`config.mk`:
```
export PLATFORM = asap7
export DESIGN_NAME = count_match_monitor
export DESIGN_NICKNAME = d
export VERILOG_FILES = /design/src/rtl/count_match_monitor.sv
export SDC_FILE = /design/constraint.sdc
export NUM_CORES = 1
export LEC_CHECK = 0
export BUFFER_PORTS_ARGS = -buffer_cell BUFx4_ASAP7_75t_R
export CORE_MARGIN = 2.5
export CORE_UTILIZATION = 51
export CORNER = TC
export CTS_BUF_LIST = BUFx16f_ASAP7_75t_R
export DETAILED_ROUTE_END_ITERATION = 10
export GPL_ROUTABILITY_DRIVEN = 0
export GPL_TIMING_DRIVEN = 0
export PLACE_DENSITY = 0.77
export SETUP_SLACK_MARGIN = 50.0
export SLEW_MARGIN = 20
export SYNTH_ARGS = -nofsm -noshare
export SYNTH_HDL_FRONTEND = slang
export SYNTH_SLANG_ARGS = --single-unit
```
`constraint.sdc`:
```
# times in ps, capacitances in fF
create_clock -name clk -period 330 [get_ports clk]
set_input_delay 49.5 -clock clk [delete_from_list [all_inputs] [get_ports clk]]
set_output_delay 49.5 -clock clk [all_outputs]
set_load 2 [all_outputs]
```
`src/rtl/count_match_monitor.sv`:
```
// Watches an upstream counter value, counts arrivals at a latched target and
// flags all-ones to zero wrap-around of the counter.
module count_match_monitor #(
    parameter int WIDTH  = 4,
    parameter int HITS_W = 8
) (
    input  logic              clk,
    input  logic              reset,
    input  logic              en,
    input  logic [WIDTH-1:0]  A,
    input  logic [WIDTH-1:0]  target,
    input  logic [HITS_W-1:0] goal,
    input  logic              arm,
    input  logic              clear,
    output logic [HITS_W-1:0] hits,
    output logic              match_pulse,
    output logic              wrap_pulse,
    output logic              done,
    output logic              busy,
    output logic [1:0]        state
);

    typedef enum logic [1:0] {
        IDLE  = 2'd0,
        ARMED = 2'd1,
        HOLD  = 2'd2,
        DONE  = 2'd3
    } state_t;

    state_t            state_q;
    logic [WIDTH-1:0]  target_q;
    logic [HITS_W-1:0] goal_q;
    logic [WIDTH-1:0]  prev_a;
    logic              prev_valid;

    // One extra bit so the goal comparison and saturation never see a wrapped count.
    logic [HITS_W:0]   hits_inc;
    logic [HITS_W-1:0] hits_sat;
    logic              goal_hit;
    logic              is_match;
    logic              wrap_seen;

    assign hits_inc  = {1'b0, hits} + {{HITS_W{1'b0}}, 1'b1};
    assign hits_sat  = hits_inc[HITS_W] ? hits : hits_inc[HITS_W-1:0];
    assign goal_hit  = (hits_inc >= {1'b0, goal_q});
    assign is_match  = en && (A == target_q);
    assign wrap_seen = en && prev_valid && (prev_a == {WIDTH{1'b1}}) && (A == {WIDTH{1'b0}});

    assign busy  = (state_q == ARMED) || (state_q == HOLD);
    assign state = state_q;

    // en only qualifies A; there is no back-pressure, a sample is taken on every en=1 edge.
    always_ff @(posedge clk or negedge reset) begin
        if (!reset) begin
            state_q     <= IDLE;
            hits        <= '0;
            match_pulse <= 1'b0;
            wrap_pulse  <= 1'b0;
            done        <= 1'b0;
            target_q    <= '0;
            goal_q      <= '0;
            prev_a      <= '0;
            prev_valid  <= 1'b0;
        end else begin
            match_pulse <= 1'b0;
            wrap_pulse  <= wrap_seen;

            // Wrap history survives en=0 gaps; only clear forgets it.
            if (clear) begin
                prev_valid <= 1'b0;
            end else if (en) begin
                prev_a     <= A;
                prev_valid <= 1'b1;
            end

            if (clear) begin
                state_q <= IDLE;
                hits    <= '0;
                done    <= 1'b0;
            end else if (arm) begin
                target_q <= target;
                goal_q   <= (goal == '0) ? {{(HITS_W-1){1'b0}}, 1'b1} : goal;
                hits     <= '0;
                done     <= 1'b0;
                state_q  <= ARMED;
            end else begin
                case (state_q)
                    ARMED: begin
                        if (is_match) begin
                            hits        <= hits_sat;
                            match_pulse <= 1'b1;
                            if (goal_hit) begin
                                state_q <= DONE;
                                done    <= 1'b1;
                            end else begin
                                state_q <= HOLD;
                            end
                        end
                    end
                    // A counter parked on the target must move away before it can count again.
                    HOLD: begin
                        if (en && (A != target_q)) state_q <= ARMED;
                    end
                    default: ;
                endcase
            end
        end
    end

endmodule

```
==> results of run 1 <==
## state kept, by name (all words and copies together) (netlist names)
register     count
wrap_pulse       1
state            2
match_pulse      1
prev_a           4
done             1
goal_q           8
target_q         4
hits             8
prev_valid       1
## synthesized netlist by cell type (all sizes together)
library cell	number
FA	1
OR3	7
AND2	7
NOR2	14
OR2	5
TIEHI	1
AND5	1
AO211	1
OA211	3
OR5	1
AOI21	5
AO32	2
NAND2	6
XOR2	1
INV	23
OAI21	3
OA31	1
XNOR2	10
AO221	2
OA21	8
AO21	23
AO22	1
DFFASRHQN	30
BUF	6
OR4	9
AND3	7
## per-layer routing
metal  GRT usage  vias up
M7             0        -
M6             0        0
M5        0.0240        0
M4        0.0222       22
M3        0.0790       97
M2        0.0891     1031
M1             -      731
## cells in the final DEF, fill, tap and decap left out
cell type    Yosys  layout
OR3x2            1       1
DFFASRHQNx1     30      30
OA211x2          3       3
AO21x1          23      23
AO211x2          1       1
XNOR2x2         10      10
OR2x2            5       5
NAND2x1          6       6
INVx1           22      24
FAx1             1       1
AOI21x1          5       5
TIEHIx1          1      30
AND2x4           1       1
BUFx4            0      33
OAI21x1          3       3
OR4x1            9       9
AND2x2           6       6
AO22x1           1       1
AO32x1           2       2
BUFx16f          0       5
BUFx2            3       3
AND3x1           7       7
BUFx3            2      11
OR3x1            6       6
OR5x1            1       1
AO221x1          2       2
OA21x2           8       8
OA31x2           1       1
AND5x1           1       1
NOR2x1          14      14
BUFx6f           1       3
INVx5            1       1
XOR2x2           1       1
## worst max-delay path: cells and delay by family, from the launching register on
kind / cells / cell delay (ps)
AOI/OAI and AO/OA: 3 / 72
adders and majority gates: 1 / 47
DFF: 1 / 58
buffers and inverters: 3 / 53
and+or+nand+nor: 3 / 115
## through the flow
stage	setup TNS (ps)	total power, µW	utilization
2_1_floorplan	-76.8	125	-
3_3_place_gp	-100	138	0.666
3_5_place_dp	-102	138	0.666
4_1_cts	-69.9	288	0.714
5_1_grt	-128	295	0.724
6_report	-78.3	288	0.724
## cells by family (layout without fill, tap and decap cells)
logic type / after synthesis / count (layout) / share of synthesized area
simple gates: 57 / 57 / 0.206
compound gates: 49 / 49 / 0.205
flops: 30 / 30 / 0.447
buf+inv: 29 / 80 / 0.0630
xor+xnor: 11 / 11 / 0.0693
fa+ha+maj: 1 / 1 / 0.00802
other cells: 1 / 30 / 0.00172
## final cells by class
class / instances / area, µm²
Inverter: 23 / 1.06
Clock buffer: 5 / 1.60
Tap cell: 50 / 1.46
Timing Repair Buffer: 44 / 4.45
Fill cell: 262 / 13.1
Clock inverter: 2 / 0.0875
Tie cell: 30 / 1.31
Buffer: 6 / 0.539
Sequential cell: 30 / 11.4
Multi-Input combinational cell: 118 / 12.4
## timing repair
action | 4_1_cts | 5_1_grt
gates resized for setup | 0 | 3
pin swaps | 4 | 2
setup buffers | 7 | 4
setup endpoints to repair | 8 | 8
## report_power, final
part | switching [µW] | internal, µW
sequential | 6.98 | 84.9
clock | 45.0 | 105
combinational | 20.8 | 24.9
total | 72.9 | 215
## how the worst max path moves through the flow
stage,endpoint,slack (ps),cells past startpoint
6_report,done$_DFFE_PN0P_,-35,10
5_1_grt,done$_DFFE_PN0P_,-46,10
4_1_cts,done$_DFFE_PN0P_,-37,10
3_5_place_dp,done$_DFFE_PN0P_,-52,10
3_3_place_gp,done$_DFFE_PN0P_,-52,10
2_1_floorplan,done$_DFFE_PN0P_,-42,10
==> reports/results.ini, run 1 <==
[timing]
rsz0062_at_grt=yes
fmax_mhz=2740
slew_viol_final=0
worst_pin_slew_ps=78.9
fin_crit_sh=1.11
fin_crit_ps=365
whs_ps=21.2
fin_skew_ps=1.93
timing.final.ws_setup_ps=-34.8
setup_violations=4
slew_headroom=0.753
finalHoldViolCount=0

[layout]
fin_area_um2=34.3
drive_gt1_frac=0.360
fin_cells=308
diodes=0
final_nets=280
synthToLayoutAreaGrowth_pct=34.8

[route]
wirelength_um=519
top_layer=M5
m2Wirelength_um=187
drtAntennaViolNets=0
vias=1881
drc=0
wl_per_cell_um=1.69
dr_wl_m3_um=237
wl_m4_um=59
firstDrtPassIters=2
via_per_inst=6.11
drt_iter0_markers=56

[global_route]
grt_pass1_wl_um=829
grt_pass1_vias=1757
groute.usage.overall=0.0435
grt_max_degree=31
grt_remaining_overflow=0

[floorplan]
coreArea_um2=47.4
die_y_um=12.1
io_pins=35
dieArea_um2=146
die_w_um=12.1
core.rowCount=25
initial_core_util=0.537

[synthesis]
synthTopCellsByArea=DFFASRHQNx1 45%, AO21x1 7.9%, XNOR2x2 6.3%
ys_seq_elements=30
synth_top_cell_area_share=0.447
synth_area_leader_cell=DFFASRHQNx1
synth_cells=178
syn_area_um2=25.5
synth.avg_cell_area_um2=0.143
seq_area_frac_synth=0.447
synth_cell_types=31
ys_warn_count=1

[cts]
htree_levels=2
clk_pin_slew_ps=9
cts-root-buf=BUFx16f
cts_sinks=30
postCtsHoldBufs=0
clock_path_buffers=2
numCtsBuffers=5
tritoncts=done
clk_latency_ps=40

[setup_path]
worstPathArrival_ps=386
crit_start=hits[1]$_DFFE_PN0P_
end_kind=flop
max_stage_delay_ps=58
crit_path_start_kind=flop
cp_cell_sequence=BUFx6f, OR5x1, BUFx3, OR3x2, INVx5, FAx1, AOI21x1, AND5x1, OA21x2, OA31x2
critPathKind=reg2reg
reg2regPathDepth=10
critical_path.slowest_cell=DFFASRHQNx1
crit_required_ps=351
timing.rr.end=done$_DFFE_PN0P_
timing.rr.start=hits[1]$_DFFE_PN0P_
r2r_setup_slack_ps=-35
crit_path_max_fanout=2

[place]
portBuffers=33
placed_area_um2=31.6
dp.cells=290
dpl.hpwl_um=400
pre_cts_ws_ps=-52.5

[run_status]
violations=setup timing
outcome=finished, violations left

[pwr]
ir_drop_uv=3060
power_leakage_uw=0.0292
cellPowerDensity_nw_per_um2=8390

[flow_run]
maxCapViolations=0

[hold_path]
min_path_type=in2async

Note: power is estimated with default switching activity, not from simulation.
==> inputs of run 2 (changes only) <==
RECOVER_POWER = 25   (was default)
==> reports/results.ini, run 2 (same netlist as run 1, synthesis figures left out) <==
[layout]
synthToLayoutAreaGrowth_pct=34.7
final_nets=280
diodes=0
drive_gt1_frac=0.360
final_core_util=0.724
layout_commonest_cell=BUFx4
reg_top3=goal_q: 8 flops, hits: 8 flops
most-common-layout-cells=32 x BUFx4, 30 x DFFASRHQNx1, 30 x TIEHIx1
fin_area_um2=34.3

[run_status]
outcome=finished, violations left
violations=setup timing

[cts]
clock_path_buffers=2
cts_sinks=30
clk_latency_ps=40
postCtsHoldBufs=0
cts-root-buf=BUFx16f
numCtsBuffers=5
htree_levels=2
tritoncts=done
clk_pin_slew_ps=9

[route]
drt_iter0_markers=56
wl_m4_um=59
vias=1882
via_per_inst=6.11
drc=0
drtAntennaViolNets=0
m2Wirelength_um=187
dr_wl_m3_um=237
firstDrtPassIters=2
wirelength_um=519
wl_per_cell_um=1.69

[timing]
timing.final.ws_setup_ps=-34.8
setup_violations=4
slew_viol_final=0
rsz0062_at_grt=yes
fin_crit_sh=1.11
slew_headroom=0.573
fin_crit_ps=365
fin_skew_ps=1.93
finalHoldViolCount=0
worst_pin_slew_ps=137
fmax_mhz=2740

[floorplan]
io_pins=35
core.rowCount=25
dieArea_um2=146
initial_core_util=0.537
die_w_um=12.1
die_y_um=12.1
coreArea_um2=47.4

[setup_path]
critPathKind=reg2reg
crit_path_max_fanout=2
worstPathArrival_ps=386
crit_required_ps=351
end_kind=flop
crit_path_start_kind=flop

[global_route]
grt_remaining_overflow=0
grt_pass1_vias=1757
grt_pass1_wl_um=829
grt_max_degree=31
groute.usage.overall=0.0435

[pwr]
cellPowerDensity_nw_per_um2=8390
ir_drop_uv=3060
power_leakage_uw=0.0291

[place]
placed_area_um2=31.6
portBuffers=33
dpl.hpwl_um=400

[hold_path]
min_path_type=in2async

[flow_run]
maxCapViolations=0

run 2: cell types whose count changed in the layout (fill, tap and decap cells not counted):
cell,change
BUFx4,-1
BUFx2,+1
run 2: final timing paths:
kind | start | endpoint | slack [ps] | cells past startpoint
min in group clk | clear | prev_valid$_DFFE_PN0P_ | 31 | 2
min | reset | prev_a[2]$_DFFE_PN0P_ | 29 | 1
max reg2reg | hits[1]$_DFFE_PN0P_ | done$_DFFE_PN0P_ | -35 | 10
max | hits[1]$_DFFE_PN0P_ | done$_DFFE_PN0P_ | -35 | 10
max in group asynchronous | reset | target_q[2]$_DFFE_PN0P_ | 267 | 1
min reg2reg | prev_valid$_DFFE_PN0P_ | prev_valid$_DFFE_PN0P_ | 57 | 1
run 2: layout make-up:
cell class	instances	area [µm²]
multi-input cells	118	12.4
inverters	23	1.06
clock buffers	5	1.60
fillers	263	13.1
tie cells	30	1.31
flip-flops and latches	30	11.4
repair buffers	44	4.42
plain buffers	6	0.539
well taps	50	1.46
clock inverters	2	0.0875
run 2: timing repair:
action	4_1_cts	5_1_grt
resized for setup	0	3
hold endpoints to repair	0	0
setup buffers	7	4
pin swaps	4	2
setup endpoints to repair	8	8
run 2: report_power, final:
group	internal, µW	switching (µW)	leakage [µW]
sequential	84.9	6.97	0.00479
clock	105	45.0	0.00261
combinational	24.8	20.9	0.0217
run 2: worst max-delay path, stage by stage, from the launching register on:
cell and delay, ps:
DFFASRHQNx1 58, BUFx6f 22, OR5x1 37, BUFx3 21, OR3x2 40, INVx5 10
FAx1 47, AOI21x1 19, AND5x1 38, OA21x2 25, OA31x2 28
run 2: metrics by stage:
stage | cells | setup WS (ps) | hold slack, ps | total power, µW | TNS, ps
final | 308 | -34.8 | 29.2 | 288 | -78.3
after global routing | 308 | -45.7 | 31.7 | 295 | -128
after CTS | 304 | -36.6 | 25.0 | 288 | -69.9
after detailed placement | 290 | -52.5 | 58.5 | 138 | -102
after global placement | 290 | -52.4 | 58.2 | 138 | -100
after floorplan | 207 | -41.7 | 28.3 | 125 | -76.8
run 2: metal layers:
| layer | global-route usage | part of all wire | vias up |
|---|---|---|---|
| M1 | - | - | 731 |
| M4 | 0.0222 | 0.11 | 22 |
| M5 | 0.0240 | 0.067 | 0 |
| M6 | 0 | 0 | 0 |
| M2 | 0.0891 | 0.36 | 1032 |
| M7 | 0 | 0 | - |
| M3 | 0.0790 | 0.46 | 97 |
==> inputs of run 3 (changes only) <==
CORE_UTILIZATION = 57   (was 51)
PLACE_DENSITY = 0.81   (was 0.77)
clock period = 470 ps   (was 330 ps; I/O delays follow)
==> reports/results.ini, run 3 (same netlist as run 1, synthesis figures left out) <==
[timing]
slew_viol_final=0
worst_pin_slew_ps=128
setup_violations=0
timing.final.ws_setup_ps=75.2
fin_crit_ps=395
fin_crit_sh=0.840
whs_ps=51.1
setup_tns_ps=0
fmax_mhz=2530
rsz0062_at_grt=no
slew_headroom=0.601
fin_skew_ps=2.06
finalHoldViolCount=0

[cts]
post-cts-setup-buffer-count=0
postCtsHoldBufs=0
htree_levels=2
clk_latency_ps=39
numCtsBuffers=5
cts_sinks=30
cts-root-buf=BUFx16f
clk_pin_slew_ps=9
clock_path_buffers=2
tritoncts=done
post_cts_resized=0

[place]
pre_cts_ws_ps=77.4
placed_area_um2=31.5
portBuffers=33
dpl.hpwl_um=412

[setup_path]
critPathKind=reg2reg
crit_path_start_kind=flop
end_kind=flop
crit_required_ps=491
worstPathArrival_ps=416
crit_path_max_fanout=9

[global_route]
grt_pass1_vias=1719
grt_remaining_overflow=0
grt_max_degree=31
groute.usage.overall=0.0464
grt_pass1_wl_um=817

[layout]
synthToLayoutAreaGrowth_pct=30.5
fin_area_um2=33.2
final_nets=269
layout_commonest_cell=BUFx4
most-common-layout-cells=32 x BUFx4, 30 x DFFASRHQNx1, 30 x TIEHIx1
drive_gt1_frac=0.339
diodes=0
reg_top3=goal_q: 8 flops, hits: 8 flops

[floorplan]
core.rowCount=24
initial_core_util=0.591
coreArea_um2=43.0
die_y_um=11.7
dieArea_um2=136
io_pins=35
die_w_um=11.7

[pwr]
ir_drop_uv=2480
total_power_uw=204
power_leakage_uw=0.0265
cellPowerDensity_nw_per_um2=6150

[route]
drc=0
drt_iter0_markers=42
firstDrtPassIters=2
wirelength_um=504
via_per_inst=6.21
wl_per_cell_um=1.70
drtAntennaViolNets=0
vias=1837

[flow_run]
maxCapViolations=0

[run_status]
outcome=finished clean

[hold_path]
min_path_type=in2reg

-- run 3: changes by cell type in the layout (fill, tap and decap cells not counted), sizes merged --
cell / change
BUF: -11
INV: +1
-- run 3: final cells by class --
type                            count  area [µm²]
Clock buffer                        5        1.60
Multi-Input combinational cell    118        12.4
Fill cell                         217        9.81
Tie cell                           30        1.31
Sequential cell                    30        11.4
Timing Repair Buffer               33        3.34
Tap cell                           48        1.40
Inverter                           23        1.06
Buffer                              6       0.539
Clock inverter                      3       0.160
-- run 3: routing by layer --
metal  track usage  part of all wire  vias up  wire (µm)
M1               -                 -      710          -
M4          0.0312              0.13       24         67
M3          0.0854              0.46      124        233
M7               0                 0        -          0
M2          0.0896              0.34      979        170
M6               0                 0        0          0
M5          0.0225             0.067        0         34
-- run 3: final timing paths --
| path | slack, ps | cells past startpoint | end | from |
|---|---|---|---|---|
| max | 75 | 10 | done$_DFFE_PN0P_ | hits[1]$_DFFE_PN0P_ |
| min | 51 | 2 | prev_valid$_DFFE_PN0P_ | clear |
| max reg2reg | 75 | 10 | done$_DFFE_PN0P_ | hits[1]$_DFFE_PN0P_ |
| min reg2reg | 57 | 1 | goal_q[0]$_DFFE_PN0P_ | goal_q[0]$_DFFE_PN0P_ |
| max in group asynchronous | 390 | 1 | prev_a[3]$_DFFE_PN0P_ | reset |
| min in group asynchronous | 53 | 1 | done$_DFFE_PN0P_ | reset |
-- run 3: critical path, cell delays in order (launching register included) --
cell and delay [ps]:
DFFASRHQNx1 58, BUFx6f 25, OR5x1 43, BUFx3 26, OR3x2 43, INVx5 14, FAx1 49, AOI21x1 19
AND5x1 42, OA21x2 25, OA31x2 28
-- run 3: power by group --
part,switching (µW),internal [µW],total [µW]
registers,4.86,59.6,64.4
clock network,33.5,74.6,108
logic,14.5,17.3,31.8
total,52.9,152,204
-- run 3: through the flow --
step | utilization | std cells
after floorplan | - | 207
after global placement | 0.732 | 288
after detailed placement | 0.732 | 288
after CTS | 0.773 | 296
after global routing | 0.772 | 296
final | 0.772 | 296
